This run uses the ASAP7 PDK with modified .lib files. The gates' delay, capacitance and power values were changed, so the results differ from those of the original ASAP7. The other PDK files (.lef, .gds, wire RC) are unchanged.

$ cat src/rtl/line_cmd_if.sv
// Line command bus between line_scheduler and inlinecontrol.
// master: drives per-lane start addresses, line length, flags and the
//         one-cycle valid strobe; samples ds_ready (inlinecontrol working).
// slave : the inlinecontrol side of the same bus.
interface line_cmd_if #(
    parameter int unsigned X_MAC        = 4,
    parameter int unsigned ADDR_LEN     = 13,
    parameter int unsigned MAX_LINE_LEN = 10
);
    logic [ADDR_LEN*X_MAC-1:0] st_addr;
    logic [MAX_LINE_LEN-1:0]   linelen;
    logic                      linealign;
    logic                      ispad;
    logic                      tofifo;
    logic                      fromfifo;
    logic                      valid;
    logic                      ds_ready;

    modport master (
        output st_addr, linelen, linealign, ispad, tofifo, fromfifo, valid,
        input  ds_ready
    );

    modport slave (
        input  st_addr, linelen, linealign, ispad, tofifo, fromfifo, valid,
        output ds_ready
    );
endinterface

$ cat src/rtl/line_scheduler.sv
// line_scheduler: walks the input rows of one layer and issues one line
// command per row to inlinecontrol, never while inlinecontrol is working.
// Ports:
//   clk, rst_n        clock, synchronous active-low reset
//   start             one-cycle pulse, latches cfg_* (accepted only in IDLE)
//   cfg_*             layer configuration (base, strides, line count, flags)
//   cmd (master)      line command bus: st_addr, linelen, flags, valid, ds_ready
//   busy              state is not IDLE
//   done              one-cycle pulse at layer completion
//   err               sticky illegal-configuration flag, cleared by next start
//   line_idx          index of the current or last issued row
module line_scheduler #(
    parameter int unsigned X_MAC         = 4,
    parameter int unsigned ADDR_LEN      = 13,
    parameter int unsigned MAX_LINE_LEN  = 10,
    parameter int unsigned MAX_LINES_LEN = 10
) (
    input  logic                     clk,
    input  logic                     rst_n,
    input  logic                     start,
    input  logic [ADDR_LEN-1:0]      cfg_base,
    input  logic [ADDR_LEN-1:0]      cfg_row_stride,
    input  logic [ADDR_LEN-1:0]      cfg_mac_stride,
    input  logic [MAX_LINES_LEN-1:0] cfg_num_lines,
    input  logic [MAX_LINE_LEN-1:0]  cfg_linelen,
    input  logic                     cfg_ispad,
    input  logic                     cfg_linealign,
    input  logic                     cfg_tofifo,
    input  logic                     cfg_fromfifo,
    line_cmd_if.master               cmd,
    output logic                     busy,
    output logic                     done,
    output logic                     err,
    output logic [MAX_LINES_LEN-1:0] line_idx
);

    typedef enum logic [2:0] {IDLE, ISSUE, ACK, WAIT, FIN} state_t;

    state_t state_q, state_d;

    logic [ADDR_LEN-1:0]       row_stride_q, row_stride_d;
    logic [ADDR_LEN-1:0]       mac_stride_q, mac_stride_d;
    logic [MAX_LINES_LEN-1:0]  num_lines_q,  num_lines_d;
    logic [MAX_LINE_LEN-1:0]   len_cfg_q,    len_cfg_d;
    logic                      ispad_cfg_q,  ispad_cfg_d;
    logic                      align_cfg_q,  align_cfg_d;
    logic                      tof_cfg_q,    tof_cfg_d;
    logic                      fromf_cfg_q,  fromf_cfg_d;
    logic [ADDR_LEN-1:0]       cur_addr_q,   cur_addr_d;

    logic [ADDR_LEN*X_MAC-1:0] st_addr_q,    st_addr_d;
    logic [MAX_LINE_LEN-1:0]   linelen_q,    linelen_d;
    logic                      ispad_q,      ispad_d;
    logic                      linealign_q,  linealign_d;
    logic                      tofifo_q,     tofifo_d;
    logic                      fromfifo_q,   fromfifo_d;
    logic                      valid_q,      valid_d;
    logic                      busy_d, done_d, err_d;
    logic [MAX_LINES_LEN-1:0]  line_idx_d;

    always_comb begin
        state_d      = state_q;
        row_stride_d = row_stride_q;
        mac_stride_d = mac_stride_q;
        num_lines_d  = num_lines_q;
        len_cfg_d    = len_cfg_q;
        ispad_cfg_d  = ispad_cfg_q;
        align_cfg_d  = align_cfg_q;
        tof_cfg_d    = tof_cfg_q;
        fromf_cfg_d  = fromf_cfg_q;
        cur_addr_d   = cur_addr_q;
        st_addr_d    = st_addr_q;
        linelen_d    = linelen_q;
        ispad_d      = ispad_q;
        linealign_d  = linealign_q;
        tofifo_d     = tofifo_q;
        fromfifo_d   = fromfifo_q;
        valid_d      = 1'b0;
        done_d       = 1'b0;
        err_d        = err;
        line_idx_d   = line_idx;

        unique case (state_q)
            IDLE: begin
                if (start) begin
                    row_stride_d = cfg_row_stride;
                    mac_stride_d = cfg_mac_stride;
                    num_lines_d  = cfg_num_lines;
                    len_cfg_d    = cfg_linelen;
                    ispad_cfg_d  = cfg_ispad;
                    align_cfg_d  = cfg_linealign;
                    tof_cfg_d    = cfg_tofifo;
                    fromf_cfg_d  = cfg_fromfifo;
                    err_d        = 1'b0;
                    if (cfg_num_lines == '0) begin
                        state_d = FIN;
                    end else if (cfg_linelen < MAX_LINE_LEN'(4)) begin
                        err_d   = 1'b1;
                        state_d = FIN;
                    end else begin
                        line_idx_d = '0;
                        cur_addr_d = cfg_base;
                        state_d    = ISSUE;
                    end
                end
            end
            ISSUE: begin
                if (!cmd.ds_ready) begin
                    valid_d = 1'b1;
                    for (int unsigned j = 0; j < X_MAC; j++) begin
                        st_addr_d[j*ADDR_LEN +: ADDR_LEN] =
                            cur_addr_q + ADDR_LEN'(j) * mac_stride_q;
                    end
                    linelen_d   = len_cfg_q;
                    ispad_d     = ispad_cfg_q;
                    linealign_d = align_cfg_q;
                    tofifo_d    = tof_cfg_q && (line_idx != num_lines_q - 1'b1);
                    fromfifo_d  = fromf_cfg_q && (line_idx != '0);
                    state_d     = ACK;
                end
            end
            // inlinecontrol raises working one edge after it samples valid,
            // so ds_ready is not yet meaningful here.
            ACK: state_d = WAIT;
            WAIT: begin
                if (!cmd.ds_ready) begin
                    if (line_idx == num_lines_q - 1'b1) begin
                        state_d = FIN;
                    end else begin
                        line_idx_d = line_idx + 1'b1;
                        cur_addr_d = cur_addr_q + row_stride_q;
                        state_d    = ISSUE;
                    end
                end
            end
            FIN: begin
                done_d  = 1'b1;
                state_d = IDLE;
            end
            default: state_d = IDLE;
        endcase

        busy_d = (state_d != IDLE);
    end

    always_ff @(posedge clk) begin
        if (!rst_n) begin
            state_q      <= IDLE;
            row_stride_q <= '0;
            mac_stride_q <= '0;
            num_lines_q  <= '0;
            len_cfg_q    <= '0;
            ispad_cfg_q  <= 1'b0;
            align_cfg_q  <= 1'b0;
            tof_cfg_q    <= 1'b0;
            fromf_cfg_q  <= 1'b0;
            cur_addr_q   <= '0;
            st_addr_q    <= '0;
            linelen_q    <= '0;
            ispad_q      <= 1'b0;
            linealign_q  <= 1'b0;
            tofifo_q     <= 1'b0;
            fromfifo_q   <= 1'b0;
            valid_q      <= 1'b0;
            busy         <= 1'b0;
            done         <= 1'b0;
            err          <= 1'b0;
            line_idx     <= '0;
        end else begin
            state_q      <= state_d;
            row_stride_q <= row_stride_d;
            mac_stride_q <= mac_stride_d;
            num_lines_q  <= num_lines_d;
            len_cfg_q    <= len_cfg_d;
            ispad_cfg_q  <= ispad_cfg_d;
            align_cfg_q  <= align_cfg_d;
            tof_cfg_q    <= tof_cfg_d;
            fromf_cfg_q  <= fromf_cfg_d;
            cur_addr_q   <= cur_addr_d;
            st_addr_q    <= st_addr_d;
            linelen_q    <= linelen_d;
            ispad_q      <= ispad_d;
            linealign_q  <= linealign_d;
            tofifo_q     <= tofifo_d;
            fromfifo_q   <= fromfifo_d;
            valid_q      <= valid_d;
            busy         <= busy_d;
            done         <= done_d;
            err          <= err_d;
            line_idx     <= line_idx_d;
        end
    end

    assign cmd.st_addr   = st_addr_q;
    assign cmd.linelen   = linelen_q;
    assign cmd.ispad     = ispad_q;
    assign cmd.linealign = linealign_q;
    assign cmd.tofifo    = tofifo_q;
    assign cmd.fromfifo  = fromfifo_q;
    assign cmd.valid     = valid_q;

endmodule

$ cat src/flat_wrapper.sv
// flat-port wrapper written by rule: the top's interface ports become plain ports
module line_scheduler_flat 
#(
    parameter int unsigned X_MAC         = 4,
    parameter int unsigned ADDR_LEN      = 13,
    parameter int unsigned MAX_LINE_LEN  = 10,
    parameter int unsigned MAX_LINES_LEN = 10
)
  (clk, rst_n, start, cfg_base, cfg_row_stride, cfg_mac_stride, cfg_num_lines, cfg_linelen, cfg_ispad, cfg_linealign, cfg_tofifo, cfg_fromfifo, busy, done, err, line_idx, cmd_st_addr, cmd_linelen, cmd_linealign, cmd_ispad, cmd_tofifo, cmd_fromfifo, cmd_valid, cmd_ds_ready);
  line_cmd_if #(.X_MAC(X_MAC), .ADDR_LEN(ADDR_LEN), .MAX_LINE_LEN(MAX_LINE_LEN)) cmd_i ();
  input  logic clk;
  input  logic rst_n;
  input  logic start;
  input  logic [ADDR_LEN-1:0] cfg_base;
  input  logic [ADDR_LEN-1:0] cfg_row_stride;
  input  logic [ADDR_LEN-1:0] cfg_mac_stride;
  input  logic [MAX_LINES_LEN-1:0] cfg_num_lines;
  input  logic [MAX_LINE_LEN-1:0] cfg_linelen;
  input  logic cfg_ispad;
  input  logic cfg_linealign;
  input  logic cfg_tofifo;
  input  logic cfg_fromfifo;
  output logic busy;
  output logic done;
  output logic err;
  output logic [MAX_LINES_LEN-1:0] line_idx;
  output wire logic [$bits(cmd_i.st_addr)-1:0] cmd_st_addr;
  output wire logic [$bits(cmd_i.linelen)-1:0] cmd_linelen;
  output wire logic [$bits(cmd_i.linealign)-1:0] cmd_linealign;
  output wire logic [$bits(cmd_i.ispad)-1:0] cmd_ispad;
  output wire logic [$bits(cmd_i.tofifo)-1:0] cmd_tofifo;
  output wire logic [$bits(cmd_i.fromfifo)-1:0] cmd_fromfifo;
  output wire logic [$bits(cmd_i.valid)-1:0] cmd_valid;
  input wire logic [$bits(cmd_i.ds_ready)-1:0] cmd_ds_ready;
  assign cmd_st_addr = cmd_i.st_addr;
  assign cmd_linelen = cmd_i.linelen;
  assign cmd_linealign = cmd_i.linealign;
  assign cmd_ispad = cmd_i.ispad;
  assign cmd_tofifo = cmd_i.tofifo;
  assign cmd_fromfifo = cmd_i.fromfifo;
  assign cmd_valid = cmd_i.valid;
  assign cmd_i.ds_ready = cmd_ds_ready;
  line_scheduler #(.X_MAC(X_MAC), .ADDR_LEN(ADDR_LEN), .MAX_LINE_LEN(MAX_LINE_LEN), .MAX_LINES_LEN(MAX_LINES_LEN)) u_core (.clk(clk), .rst_n(rst_n), .start(start), .cfg_base(cfg_base), .cfg_row_stride(cfg_row_stride), .cfg_mac_stride(cfg_mac_stride), .cfg_num_lines(cfg_num_lines), .cfg_linelen(cfg_linelen), .cfg_ispad(cfg_ispad), .cfg_linealign(cfg_linealign), .cfg_tofifo(cfg_tofifo), .cfg_fromfifo(cfg_fromfifo), .cmd(cmd_i), .busy(busy), .done(done), .err(err), .line_idx(line_idx));
endmodule
$ cat config.mk
export PLATFORM = asap7
export DESIGN_NAME = line_scheduler_flat
export DESIGN_NICKNAME = d
export VERILOG_FILES = /design/src/rtl/line_cmd_if.sv /design/src/rtl/line_scheduler.sv /design/src/flat_wrapper.sv
export SDC_FILE = /design/constraint.sdc
export NUM_CORES = 1
export LEC_CHECK = 0
export ABC_AREA = 1
export BC_NLDM_LIB_FILES = /design/modified/asap7sc7p5t_AO_RVT_FF_nldm_211120.lib /design/modified/asap7sc7p5t_INVBUF_RVT_FF_nldm_220122.lib /design/modified/asap7sc7p5t_OA_RVT_FF_nldm_211120.lib /design/modified/asap7sc7p5t_SIMPLE_RVT_FF_nldm_211120.lib /design/modified/asap7sc7p5t_SEQ_RVT_FF_nldm_220123.lib
export BUFFER_PORTS_ARGS = -buffer_cell BUFx2_ASAP7_75t_R
export CAP_MARGIN = 5
export CORE_MARGIN = 1
export CORE_UTILIZATION = 40
export CORNER = BC
export CTS_CLUSTER_SIZE = 12
export DETAILED_ROUTE_END_ITERATION = 7
export GPL_ROUTABILITY_DRIVEN = 0
export PLACE_DENSITY = 0.62
export SYNTH_ARGS = -nofsm -noshare
export SYNTH_HDL_FRONTEND = slang
export SYNTH_SLANG_ARGS = --single-unit
$ cat constraint.sdc
# times in ps, capacitances in fF
create_clock -name clk -period 540 [get_ports clk]
set_input_delay 27 -clock clk [delete_from_list [all_inputs] [get_ports clk]]
set_output_delay 27 -clock clk [all_outputs]
set_load 5 [all_outputs]
$ cat asap7_excerpts/config.mk
# From asap7/config.mk (excerpt)
# The design's config.mk overrides what is set with ?=.
export DONT_USE_CELLS          = *x1p*_ASAP7* *xp*_ASAP7*
export DONT_USE_CELLS          += SDF* ICG*
export PLACE_DENSITY ?= 0.60
export MIN_ROUTING_LAYER       ?= M2
export MIN_CLK_ROUTING_LAYER   ?= M4
export MAX_ROUTING_LAYER       ?= M7
$ cat asap7_excerpts/tech.lef
# From asap7/lef/asap7_tech_1x_201209.lef (excerpt)
LAYER M1
  TYPE ROUTING ;
  DIRECTION VERTICAL ;
  PITCH 0.036 ;
  WIDTH 0.018 ;
END M1
LAYER M2
  TYPE ROUTING ;
  DIRECTION HORIZONTAL ;
  WIDTH 0.018 ;
  PITCH 0.045 0.036 ;
END M2
LAYER M3
  TYPE ROUTING ;
  DIRECTION VERTICAL ;
  PITCH 0.036 ;
  WIDTH 0.018 ;
END M3
LAYER M4
  TYPE ROUTING ;
  DIRECTION HORIZONTAL ;
  PITCH 0.048 ;
  WIDTH 0.024 ;
END M4
LAYER M5
  TYPE ROUTING ;
  DIRECTION VERTICAL ;
  PITCH 0.048 ;
  WIDTH 0.024 ;
END M5
LAYER M6
  TYPE ROUTING ;
  DIRECTION HORIZONTAL ;
  PITCH 0.064 ;
  WIDTH 0.032 ;
END M6
LAYER M7
  TYPE ROUTING ;
  DIRECTION VERTICAL ;
  PITCH 0.064 ;
  WIDTH 0.032 ;
  TYPE ROUTING ;
  DIRECTION VERTICAL ;
END M7
# From asap7/lef/asap7sc7p5t_28_R_1x_220121a.lef (excerpt)
SITE asap7sc7p5t
  CLASS CORE ;
  SIZE 0.054 BY 0.270 ;
END asap7sc7p5t
$ cat asap7_excerpts/setRC.tcl
# From asap7/setRC.tcl (excerpt)
# kohm/um and fF/um, for estimates until the routed wires are extracted.
set_layer_rc -layer M2 -resistance 4.62311E-02 -capacitance 1.84542E-01
set_layer_rc -layer M3 -resistance 3.63251E-02 -capacitance 1.53955E-01
set_layer_rc -layer M4 -resistance 2.03083E-02 -capacitance 1.89434E-01
set_layer_rc -layer M5 -resistance 1.93005E-02 -capacitance 1.71593E-01
set_layer_rc -layer M6 -resistance 1.18619E-02 -capacitance 1.76146E-01
set_layer_rc -layer M7 -resistance 1.25311E-02 -capacitance 1.47030E-01
set_wire_rc -signal -resistance 3.23151E-02 -capacitance 1.73323E-01
set_wire_rc -clock -resistance 5.13971E-02 -capacitance 1.44549E-01
$ cat asap7_excerpts/modified/cells.lib
/* modified .lib (not the original values) */
/* Excerpt of the modified library that the flow read. Cells: for some kinds of gate, the type with
   the most total area after synthesis. Some cells of the worst setup path after synthesis are
   included. Some of that path's arcs have their delay table, with only the index points near the
   path's slews and loads. Where several tables fit an arc's edges, the slowest sets its delay;
   tables that set no delay on this path are left out. Further tables are examples, with their first
   few index points only. Units and nominal conditions, the same in each file, are given once.
   Everything else is left out. */
/* /design/modified/asap7sc7p5t_AO_RVT_FF_nldm_211120.lib (modified) */
library (asap7sc7p5t_AO_RVT_FF_nldm_211120) {
  delay_model : table_lookup;
  capacitive_load_unit (1,ff);
  leakage_power_unit : "1pW";
  time_unit : "1ps";
  voltage_unit : "1V";
  input_threshold_pct_fall : 50;
  input_threshold_pct_rise : 50;
  nom_voltage : 0.77;
  output_threshold_pct_fall : 50;
  output_threshold_pct_rise : 50;
  slew_lower_threshold_pct_fall : 10;
  slew_lower_threshold_pct_rise : 10;
  slew_upper_threshold_pct_fall : 90;
  slew_upper_threshold_pct_rise : 90;
  lu_table_template (delay_template_7x7_x1) {
    variable_1 : input_net_transition;
    variable_2 : total_output_net_capacitance;
  }
  cell (AO21x1_ASAP7_75t_R) {
    area : 0.08748;
    leakage_power () {
      value : 46.7486;
    }
    pin (Y) {
      direction : output;
      function : "(A1 * A2) + (B)";
      timing () {
        related_pin : "A1";
        timing_sense : positive_unate;
        timing_type : combinational;
        cell_fall (delay_template_7x7_x1) {
          index_1 ("5, 10");
          index_2 ("0.72, 1.44, 2.88");
          values ( \
            "13.4017, 15.4546, 19.0107", \
            "14.8046, 16.8564, 20.417" \
          );
        }
      }
    }
    pin (A1) {
      direction : input;
      capacitance : 0.626208;
    }
    pin (A2) {
      direction : input;
      capacitance : 0.640515;
    }
    pin (B) {
      direction : input;
      capacitance : 0.640808;
    }
  }
}
/* /design/modified/asap7sc7p5t_INVBUF_RVT_FF_nldm_220122.lib (modified) */
library (asap7sc7p5t_INVBUF_RVT_FF_nldm_211120) {
  lu_table_template (delay_template_7x7_x1) {
    variable_1 : input_net_transition;
    variable_2 : total_output_net_capacitance;
  }
  power_lut_template (power_template_7x7_x1) {
    variable_1 : input_transition_time;
    variable_2 : total_output_net_capacitance;
  }
  cell (BUFx2_ASAP7_75t_R) {
    area : 0.0729;
    leakage_power () {
      value : 40.8799;
    }
    pin (Y) {
      direction : output;
      function : "A";
      timing () {
        related_pin : "A";
        timing_sense : positive_unate;
        timing_type : combinational;
        cell_rise (delay_template_7x7_x1) {
          index_1 ("5, 10, 20");
          index_2 ("1.44, 2.88");
          values ( \
            "12.9613, 15.2973", \
            "14.5188, 16.8487", \
            "17.2788, 19.5942" \
          );
        }
      }
    }
    pin (A) {
      direction : input;
      capacitance : 0.54819;
    }
  }
  cell (INVx1_ASAP7_75t_R) {
    area : 0.04374;
    leakage_power () {
      value : 29.6807;
    }
    pin (Y) {
      direction : output;
      function : "!A";
      timing () {
        related_pin : "A";
        timing_sense : negative_unate;
        timing_type : combinational;
        cell_rise (delay_template_7x7_x1) {
          index_1 ("5, 10, 20, 40, 80");
          index_2 ("0.72, 1.44, 2.88, 5.76, 11.52");
          values ( \
            "4.37585, 6.03971, 9.29781, 15.724, 28.5693", \
            "5.62111, 7.45655, 10.7, 17.1596, 29.9791", \
            "7.38339, 9.82141, 13.6632, 20.1262, 32.9049", \
            "9.84521, 13.0783, 18.2246, 26.0173, 38.9986", \
            "13.2327, 17.6717, 24.5318, 35.0228, 50.7395" \
          );
        }
      }
      internal_power () {
        related_pin : "A";
        rise_power (power_template_7x7_x1) {
          index_1 ("5, 10");
          index_2 ("0.72, 1.44");
          values ( \
            "0.151431, 0.15596", \
            "0.145802, 0.148527" \
          );
        }
      }
    }
    pin (A) {
      direction : input;
      capacitance : 0.519624;
    }
  }
}
/* /design/modified/asap7sc7p5t_OA_RVT_FF_nldm_211120.lib (modified) */
library (asap7sc7p5t_OA_RVT_FF_nldm_211120) {
  lu_table_template (delay_template_7x7_x1) {
    variable_1 : input_net_transition;
    variable_2 : total_output_net_capacitance;
  }
  cell (OA211x2_ASAP7_75t_R) {
    area : 0.11664;
    leakage_power () {
      value : 86.7973;
    }
    pin (Y) {
      direction : output;
      function : "(A1 * B * C) + (A2 * B * C)";
    }
    pin (A1) {
      direction : input;
      capacitance : 0.427521;
    }
    pin (A2) {
      direction : input;
      capacitance : 0.450631;
    }
    pin (B) {
      direction : input;
      capacitance : 0.345243;
    }
    pin (C) {
      direction : input;
      capacitance : 0.353336;
    }
  }
  cell (OAI21x1_ASAP7_75t_R) {
    area : 0.11664;
    pin (Y) {
      direction : output;
      function : "(!A1 * !A2) + (!B)";
      timing () {
        related_pin : "B";
        timing_sense : negative_unate;
        timing_type : combinational;
        when : "(!A1 * A2)";
        cell_fall (delay_template_7x7_x1) {
          index_1 ("5, 10, 20, 40, 80");
          index_2 ("1.44, 2.88, 5.76");
          values ( \
            "6.11991, 8.38622, 12.8726", \
            "7.21278, 9.46923, 13.9862", \
            "9.03895, 11.7297, 16.3141", \
            "11.4009, 14.905, 20.6508", \
            "14.2991, 18.9499, 26.3746" \
          );
        }
      }
    }
    pin (A1) {
      direction : input;
      capacitance : 0.978976;
    }
    pin (A2) {
      direction : input;
      capacitance : 0.852347;
    }
    pin (B) {
      direction : input;
      capacitance : 1.08932;
    }
  }
}
/* /design/modified/asap7sc7p5t_SIMPLE_RVT_FF_nldm_211120.lib (modified) */
library (asap7sc7p5t_SIMPLE_RVT_FF_nldm_250407) {
  lu_table_template (delay_template_7x7) {
    variable_1 : input_net_transition;
    variable_2 : total_output_net_capacitance;
  }
  power_lut_template (power_template_7x7) {
    variable_1 : input_transition_time;
    variable_2 : total_output_net_capacitance;
  }
  cell (AND2x2_ASAP7_75t_R) {
    area : 0.08748;
    cell_leakage_power : 82.2506;
    leakage_power () {
      value : 82.2506;
    }
    pin (Y) {
      direction : output;
      function : "(A * B)";
      timing () {
        related_pin : "A";
        timing_sense : positive_unate;
        timing_type : combinational;
        cell_rise (delay_template_7x7) {
          index_1 ("5, 10");
          index_2 ("1.44, 2.88, 5.76");
          values ( \
            "11.1414, 13.0492, 16.3401", \
            "11.8851, 13.791, 17.0776" \
          );
        }
      }
    }
    pin (A) {
      direction : input;
      capacitance : 0.582493;
    }
    pin (B) {
      direction : input;
      capacitance : 0.594321;
    }
  }
  cell (FAx1_ASAP7_75t_R) {
    area : 0.20412;
    cell_leakage_power : 66.8978;
    leakage_power () {
      value : 66.8978;
    }
    pin (CON) {
      direction : output;
      function : "(!A * !B) + (!A * !CI) + (!B * !CI)";
      timing () {
        related_pin : "CI";
        timing_sense : negative_unate;
        timing_type : combinational;
        when : "(!A * B)";
        cell_rise (delay_template_7x7) {
          index_1 ("10, 20");
          index_2 ("0.72, 1.44");
          values ( \
            "7.89711, 9.96798", \
            "9.53041, 11.592" \
          );
        }
      }
    }
    pin (SN) {
      direction : output;
      function : "(A * B * !CI) + (A * !B * CI) + (!A * B * CI) + (!A * !B * !CI)";
    }
    pin (A) {
      direction : input;
      capacitance : 1.75722;
    }
    pin (B) {
      direction : input;
      capacitance : 1.9281;
    }
    pin (CI) {
      direction : input;
      capacitance : 1.42011;
    }
  }
  cell (NAND2x1_ASAP7_75t_R) {
    area : 0.08748;
    cell_leakage_power : 51.8462;
    leakage_power () {
      value : 51.8462;
    }
    pin (Y) {
      direction : output;
      function : "(!A) + (!B)";
      timing () {
        related_pin : "A";
        timing_sense : negative_unate;
        timing_type : combinational;
        cell_rise (delay_template_7x7) {
          index_1 ("5, 10, 20, 40");
          index_2 ("0.72, 1.44");
          values ( \
            "4.11012, 5.17132", \
            "4.97881, 6.04635", \
            "6.51598, 7.78618", \
            "8.74103, 10.3735" \
          );
        }
      }
      internal_power () {
        related_pin : "B";
        rise_power (power_template_7x7) {
          index_1 ("5, 10");
          index_2 ("0.72, 1.44, 2.88");
          values ( \
            "0.248632, 0.271836, 0.293066", \
            "0.226767, 0.246899, 0.270314" \
          );
        }
      }
    }
    pin (A) {
      direction : input;
      capacitance : 1.10056;
    }
    pin (B) {
      direction : input;
      capacitance : 1.10216;
    }
  }
  cell (NOR2x1_ASAP7_75t_R) {
    area : 0.08748;
    cell_leakage_power : 21.1015;
    leakage_power () {
      value : 21.1015;
    }
    pin (Y) {
      direction : output;
      function : "(!A * !B)";
      timing () {
        related_pin : "A";
        timing_sense : negative_unate;
        timing_type : combinational;
        cell_rise (delay_template_7x7) {
          index_1 ("5, 10");
          index_2 ("0.72, 1.44");
          values ( \
            "5.49154, 7.02048", \
            "6.47794, 8.05568" \
          );
        }
      }
    }
    pin (A) {
      direction : input;
      capacitance : 1.04586;
    }
    pin (B) {
      direction : input;
      capacitance : 1.06002;
    }
  }
  cell (OR2x2_ASAP7_75t_R) {
    area : 0.08748;
    cell_leakage_power : 57.6715;
    leakage_power () {
      value : 57.6715;
    }
    pin (Y) {
      direction : output;
      function : "(A) + (B)";
      timing () {
        related_pin : "A";
        timing_sense : positive_unate;
        timing_type : combinational;
        cell_rise (delay_template_7x7) {
          index_1 ("5, 10");
          index_2 ("1.44, 2.88, 5.76");
          values ( \
            "9.57008, 11.1481, 13.93", \
            "10.6157, 12.1897, 14.9768" \
          );
        }
      }
    }
    pin (A) {
      direction : input;
      capacitance : 0.470778;
    }
    pin (B) {
      direction : input;
      capacitance : 0.469074;
    }
  }
  cell (XNOR2x2_ASAP7_75t_R) {
    area : 0.16038;
    pin (Y) {
      direction : output;
      function : "(A * B) + (!A * !B)";
      timing () {
        related_pin : "B";
        timing_sense : positive_unate;
        timing_type : combinational;
        when : "A";
        cell_fall (delay_template_7x7) {
          index_1 ("5, 10");
          index_2 ("1.44, 2.88");
          values ( \
            "12.9889, 14.7926", \
            "13.7379, 15.5398" \
          );
        }
      }
    }
    pin (A) {
      direction : input;
      capacitance : 0.790035;
    }
    pin (B) {
      direction : input;
      capacitance : 0.740468;
    }
  }
  cell (XOR2x2_ASAP7_75t_R) {
    area : 0.16038;
    cell_leakage_power : 107.25;
    leakage_power () {
      value : 107.25;
    }
    pin (Y) {
      direction : output;
      function : "(A * !B) + (!A * B)";
    }
    pin (A) {
      direction : input;
      capacitance : 0.726953;
    }
    pin (B) {
      direction : input;
      capacitance : 0.78967;
    }
  }
}
/* /design/modified/asap7sc7p5t_SEQ_RVT_FF_nldm_220123.lib (modified) */
library (asap7sc7p5t_SEQ_RVT_FF_nldm_220123) {
  lu_table_template (delay_template_7x7) {
    variable_1 : input_net_transition;
    variable_2 : total_output_net_capacitance;
  }
  power_lut_template (passive_power_template_7x1) {
    variable_1 : input_transition_time;
  }
  cell (DFFHQNx1_ASAP7_75t_R) {
    area : 0.2916;
    leakage_power () {
      value : 90.4188;
    }
    pin (QN) {
      direction : output;
      function : "IQN";
      timing () {
        related_pin : "CLK";
        timing_sense : non_unate;
        timing_type : rising_edge;
        cell_fall (delay_template_7x7) {
          index_1 ("5, 10");
          index_2 ("5.76, 11.52");
          values ( \
            "46.8957, 60.6389", \
            "48.3172, 62.0467" \
          );
        }
      }
    }
    pin (CLK) {
      direction : input;
      capacitance : 0.401948;
      internal_power () {
        when : "(!D * !QN)";
        fall_power (passive_power_template_7x1) {
          index_1 ("5, 10, 20");
          values ( \
            "0.525555, 0.521313, 0.517537" \
          );
        }
      }
    }
    pin (D) {
      direction : input;
      capacitance : 0.478439;
    }
    ff (IQN,IQNN) {
      clocked_on : "CLK";
      next_state : "!D";
    }
  }
}
Results with the modified .lib:
Word-level counts from Yosys, hierarchy flattened
Index checks and enable logic that the tools add are counted.
- logic and storage cells: 75
- output and inout bits: 80
- register bits: 146
- memory bits (read-only): 0
- input port bits: 67
- memory bits (writable): 0
- memories kept: 0
- bits in latches: 0
- shifts and indexed selects: 0
- bitwise logic cells: 1
- muxes and demuxes: 23
- reduce and logical (&&, ||, !) cells: 11
- magnitude comparators: 1
- multiply operators: 1
- add/sub/neg operators: 6
- divide/modulo/power cells: 0
- equality and inequality tests: 11
- operators by type and width (operator ; number):
    $mux 13 ; 5
    $add 13x13->13 ; 4
    $mux 10 ; 5
    $pmux 13 s2 ; 1
    $pmux 10 s2 ; 1
    $mux 3 ; 6
    $mul 2x13->13 const A ; 1
    $pmux 3 s4 ; 1
    $add 10x1->10 const B ; 1
    $eq 10x10->1 ; 1
    $logic_not 10->1 ; 1
    $lt 10x3->1 const B ; 1
    $ne 10x10->1 ; 1
    $ne 2x2->1 const B ; 5
    $reduce_bool 10->1 ; 1
    $sub 10x1->10 const B ; 1
    $eq 3x2->1 const B ; 2
    $reduce_and 2->1 ; 3
    $reduce_and 6->1 ; 1
    $mux 1 ; 4
    $eq 3x1->1 const B ; 1
    $eq 3x3->1 const B ; 1
    $logic_not 3->1 ; 1
    $reduce_bool 3->1 ; 1
    3 further kinds ; 4

Depth between registers and ports, before layout
- word-level depth: 6
- gate-level depth with buffers: 21
- gate-level depth less buffers: 20

Worst setup path after synthesis
No wires, ideal clock.
- path kind: register to register
- from: register u_core.mac_stride_q[1]
- to: register u_core.st_addr_q[48] (netlist: u_core.cmd.st_addr[48])
- cell stages (with the launch flop): 16
- required time: 526.2 ps
- buffers on the path: 0
- clock period less this slack: 225.3 ps
- slack: 314.7 ps
- arrival time: 211.5 ps
- cell sequence: DFFHQNx1 > INVx1 > FAx1 > OAI21x1 > NAND3x1 > OAI21x1 > FAx1 > INVx1 > NAND2x1 > AOI22x1 > NAND2x1 > INVx1 > OA21x2 > XNOR2x2 > AO21x1 > INVx1
- word-level cells in the longest chain between the ends: 2
- ends and longest elaborated chain (item ; line ; text):
    from (decl) ; line_scheduler.sv:42 ; logic [ADDR_LEN-1:0] mac_stride_q, mac_stride_d;
    from (signal assigned) ; line_scheduler.sv:172 ; mac_stride_q <= mac_stride_d;
    $mul 2x13->13 ; line_scheduler.sv:112 ; cur_addr_q + ADDR_LEN'(j) * mac_stride_q;
    $add 13x13->13 ; line_scheduler.sv:112 ;
    to (signal assigned) ; line_scheduler.sv:180 ; st_addr_q <= st_addr_d;
    to (decl) ; line_scheduler.sv:51 ; logic [ADDR_LEN*X_MAC-1:0] st_addr_q, st_addr_d;
Every way passes these cells.
A chain may end at the register's enable or synchronous reset.

Worst setup path in the final report
- from: register u_core.state_q[0]
- to: register u_core.mac_stride_q[8]
- word-level cells in the longest chain between the ends: 2
- ends and longest elaborated chain (item ; line ; text):
    from (decl) ; line_scheduler.sv:39 ; state_t state_q, state_d;
    from (signal assigned) ; line_scheduler.sv:170 ; state_q <= state_d;
    $logic_not 3->1 ; line_scheduler.sv:83 ; unique case (state_q)
    $reduce_and 2->1 (no source line) ; n/a ;
Every way passes these cells.

Use of the excerpt's cells after synthesis
- instances and area (library cell ; number ; total area (µm²)):
    DFFHQNx1 ; 144 ; 41.990
    NAND2x1 ; 267 ; 23.357
    INVx1 ; 216 ; 9.448
    OA211x2 ; 81 ; 9.448
    BUFx2 ; 128 ; 9.331
    AO21x1 ; 80 ; 6.998
    XOR2x2 ; 35 ; 5.613
    OAI21x1 ; 39 ; 4.549
    XNOR2x2 ; 26 ; 4.170
    FAx1 ; 19 ; 3.878
    NOR2x1 ; 36 ; 3.149
    AND2x2 ; 18 ; 1.575
    OR2x2 ; 7 ; 0.612
    other types (25) ; 144 ; 17.744
    all cells ; 1240 ; 141.863

Slew, load and delay along the worst setup path after synthesis
No wires, ideal clock.
- path kind: register to register
- clock arrival at the launching flip-flop: 0.0 ps
- arc by arc (library cell ; pins ; edges ; input transition (ps) ; load capacitance (fF) ; cell delay (ps) ; arrival at the output (ps)):
    DFFHQNx1 ; CLK -> QN ; rise -> fall ; 0.0 ; 5.90 ; 45.8 ; 45.8
    INVx1 ; A -> Y ; fall -> rise ; 36.1 ; 6.05 ; 25.5 ; 71.3
    FAx1 ; B -> SN ; rise -> rise ; 35.8 ; 3.01 ; 32.4 ; 103.7
    OAI21x1 ; B -> Y ; rise -> fall ; 34.1 ; 1.45 ; 10.7 ; 114.4
    NAND3x1 ; A -> Y ; fall -> rise ; 13.0 ; 1.09 ; 5.6 ; 120.1
    OAI21x1 ; B -> Y ; rise -> fall ; 8.8 ; 3.14 ; 9.6 ; 129.7
    FAx1 ; CI -> CON ; fall -> rise ; 15.5 ; 0.52 ; 8.2 ; 137.9
    INVx1 ; A -> Y ; rise -> fall ; 12.9 ; 1.85 ; 8.2 ; 146.1
    NAND2x1 ; A -> Y ; fall -> rise ; 10.3 ; 1.21 ; 5.8 ; 151.9
    AOI22x1 ; A1 -> Y ; rise -> fall ; 6.9 ; 1.83 ; 8.2 ; 160.1
    NAND2x1 ; B -> Y ; fall -> rise ; 20.4 ; 0.52 ; 4.9 ; 165.0
    INVx1 ; A -> Y ; rise -> fall ; 5.4 ; 0.49 ; 3.6 ; 168.6
    OA21x2 ; A1 -> Y ; fall -> fall ; 3.7 ; 2.12 ; 13.8 ; 182.4
    XNOR2x2 ; B -> Y ; fall -> fall ; 7.5 ; 0.62 ; 12.3 ; 194.7
    AO21x1 ; A1 -> Y ; fall -> fall ; 4.6 ; 0.52 ; 12.7 ; 207.5
    INVx1 ; A -> Y ; fall -> rise ; 6.1 ; 0.48 ; 4.1 ; 211.5
- arrival time: 211.5 ps
- required time: 526.2 ps
- slack: 314.7 ps

Results with the modified .lib:
==> out/summary.txt <==
Flop-to-flop setup slack -> 263 ps
Achievable clock frequency -> 3620 MHz
Nature of the critical path startpoint -> flip-flop
CP Buf/Inv Count -> 2
Fin crit share -> 0.512
Clock insertion delay at the later pin of the skew report -> 63 ps
Worst-path maximum fanout -> 68
Clock slew at the register clock pins of the worst setup and hold paths -> 12 ps
Syn Std Cell Area -> 142 µm²
Count of endpoints failing setup in the final report -> 0
Status -> finished, final reports clean
Final worst clock skew -> 4.22 ps
Placed Cells -> 1377
Peak per-stage delay on the critical path -> 61 ps
First-iteration detailed-routing DRC count -> 191
Classification of the worst-slack hold path -> input pin to flip-flop
Type of the worst setup path -> flip-flop to flip-flop
Number of global-route vias before repair -> 9140
Number of buffers on the longest clock path -> 2
Data arrival, critical path -> 336 ps
H-tree levels -> 4
Largest net degree at the start of global routing -> 69
Total vias in the final route -> 9604
Most common cell after layout, fill and taps aside -> BUFx2_ASAP7_75t_R
Worst hold start -> cfg_base[5]
Non-filler cells in the finished layout -> 1531
Aggregate global routing overflow -> 0
Post-layout util -> 0.455
Count of TritonRoute iterations in the first routing pass -> 4
Number of hold buffers added after CTS -> 121
Number of max-capacitance violations reported -> 0
Die H -> 20.8 µm
Top cells by area in the synthesized netlist -> DFFHQNx1_ASAP7_75t_R, NAND2x1_ASAP7_75t_R, INVx1_ASAP7_75t_R
Worst IR drop on VDD -> 2.13 mV
Category of cells accounting for the largest share of critical-path delay -> buffers and inverters
Area inside the core boundary -> 350 µm²
Kind of end point of the critical path -> flip-flop
CTS sink cnt -> 144
Average via count per standard cell -> 6.27
Starting density of the core -> 0.405
Post-route setup TNS -> 0 ps
Beginning of the worst register-to-register path -> u_core.state_q[0]$_SDFF_PN0_
Num rows -> 69
Power density of the placed cells -> 7320 nW/µm²
Layout Cell Area excl Fill -> 159 µm²
RSZ-0062 raised after global routing -> false
Crit-path cells -> AND3x1 -> AND2x2 -> INVx2 -> BUFx3 -> OA211x2
Overall die width -> 20.8 µm
Transition time at the pin with the least slew margin -> 211 ps
Ports placed on the boundary -> 147
Required time of the critical path -> 599 ps
Period minus WS final -> 277 ps
Share of post-route cells with drive strength above 1 -> 0.373
Post-cts gate resize count -> 0
Critical path's slowest cell -> BUFx3_ASAP7_75t_R
Syn Inst Count -> 1240
Post-DP HPWL -> 2.08 mm
Final Hold Viols -> 0
Yosys warning total -> 1
Count of state elements after synthesis -> 144
Area post-placement -> 145 µm²
Avg WL per Cell -> 1.82 µm
Final Max Tran Viols -> 0
CTS tree -> done
Overall die area -> 434 µm²
Postcts setup bufs -> 0
# nets final -> 1466
Syn Nets -> 1326
Mean instance size in the synthesized netlist -> 0.114 µm²
Normalized max-slew margin -> 0.341
Global-route total usage across every layer -> 0.0796
Global-route wire length before repair -> 4.43 mm
Worst setup startpoint -> u_core.state_q[0]$_SDFF_PN0_
Area grow syn2layout -> 12.2%
Sequential area share after synthesis -> 0.296
Ant diodes -> 0
Highest-count cells in the layout ignoring fill and taps -> BUFx2_ASAP7_75t_R, NAND2x1_ASAP7_75t_R, INVx1_ASAP7_75t_R, DFFHQNx1_ASAP7_75t_R, OA211x2_ASAP7_75t_R
Remaining number of nets flagged by the antenna check after routing -> 0
Post-route DRC -> 0
Library cell occupying the most area in the post-synthesis netlist -> DFFHQNx1_ASAP7_75t_R
Number of port buffers -> 146
Root Buffer Master -> BUFx4_ASAP7_75t_R
Static leakage power -> 67.4 nW
Total clock buffers created by CTS -> 17
Final wirelength -> 2.78 mm
Unique cell type count in the Yosys netlist -> 38
Proportion of netlist area held by the largest area contributor -> 0.296
[path summary, 6_finish.rpt]
kind	cells past startpoint	endpoint
setup reg to reg	5	u_core.mac_stride_q[8]$_SDFFE_PN0P_
hold reg to reg	1	u_core.len_cfg_q[9]$_SDFFE_PN0P_
hold / removal	7	u_core.cur_addr_q[5]$_SDFFE_PN0P_
setup / recovery	5	u_core.mac_stride_q[8]$_SDFFE_PN0P_
[cell families (layout without fill, tap and decap cells)]
kind of cell | after synthesis | count (layout) | share of synthesized area
simple gates | 400 | 400 | 0.271
buf+inv | 375 | 528 | 0.153
compound gates | 227 | 227 | 0.170
flops | 144 | 144 | 0.296
xor+xnor | 65 | 65 | 0.0739
fa+ha+maj | 29 | 29 | 0.0366
[registers in the layout, indices dropped and copies added, names as in the netlist, 3 cells and up]
register / flops
u_core.cmd.linelen: 10
u_core.cmd.st_addr: 50
u_core.cur_addr_q: 13
u_core.len_cfg_q: 10
u_core.line_idx: 10
u_core.mac_stride_q: 13
u_core.num_lines_q: 10
u_core.row_stride_q: 13
u_core.state_q: 3
[where the power goes]
group          switching (mW)  internal [mW]
registers              0.0448          0.332
clock network           0.150          0.164
logic                   0.243          0.231
[synth_stat cells]
cell type	instances
XNOR2x2_ASAP7_75t_R	26
FAx1_ASAP7_75t_R	19
NAND3x1_ASAP7_75t_R	30
OR5x1_ASAP7_75t_R	5
BUFx2_ASAP7_75t_R	128
AND4x1_ASAP7_75t_R	4
AND2x2_ASAP7_75t_R	18
NOR3x1_ASAP7_75t_R	1
INVx4_ASAP7_75t_R	1
XOR2x2_ASAP7_75t_R	35
MAJx2_ASAP7_75t_R	10
BUFx3_ASAP7_75t_R	15
OA21x2_ASAP7_75t_R	13
BUFx6f_ASAP7_75t_R	3
DFFHQNx1_ASAP7_75t_R	144
AND5x1_ASAP7_75t_R	1
AOI21x1_ASAP7_75t_R	7
NAND3x2_ASAP7_75t_R	1
AO221x1_ASAP7_75t_R	3
AO21x1_ASAP7_75t_R	80
OAI22x1_ASAP7_75t_R	1
NOR2x2_ASAP7_75t_R	5
BUFx4f_ASAP7_75t_R	3
OA211x2_ASAP7_75t_R	81
BUFx12f_ASAP7_75t_R	1
AO22x1_ASAP7_75t_R	2
OR2x2_ASAP7_75t_R	7
AND3x2_ASAP7_75t_R	5
OR4x1_ASAP7_75t_R	6
INVx1_ASAP7_75t_R	216
NAND2x2_ASAP7_75t_R	4
NOR2x1_ASAP7_75t_R	36
AND3x1_ASAP7_75t_R	10
XOR2x1_ASAP7_75t_R	4
OAI21x1_ASAP7_75t_R	39
AOI22x1_ASAP7_75t_R	1
NAND2x1_ASAP7_75t_R	267
INVx2_ASAP7_75t_R	8
[through the flow]
step           hold slack (ps)  power, mW  setup slack [ps]
2_1_floorplan             33.5      0.813               315
3_3_place_gp              34.6      0.846               281
3_5_place_dp              34.6      0.847               279
4_1_cts                  0.130       1.17               282
5_1_grt                  0.145       1.21               257
6_report                  3.45       1.17               263
[worst min-delay path: cells and delay by family]
| kind | cells | cell delay (ps) |
|---|---|---|
| AOI/OAI and AO/OA | 2 | 14 |
| and+or+nand+nor | 2 | 7 |
| buffers and inverters | 3 | 27 |
[routing by layer]
layer	global-route usage	wire length (µm)	vias to the layer above
M1	-	-	4004
M2	0.184	1170	5134
M3	0.157	1320	388
M4	0.0300	228	78
M5	0.0169	67	0
M6	0	0	0
M7	0	0	-
[area by class of cell]
type,instances,area (µm²)
Inverter,225,10.0
Tap cell,138,4.02
Timing Repair Buffer,271,19.8
Clock buffer,23,4.33
Multi-Input combinational cell,721,78.2
Sequential cell,144,42.0
Clock inverter,9,0.846
Fill cell,1858,191
No activity file was read; power rests on OpenSTA's default activity.
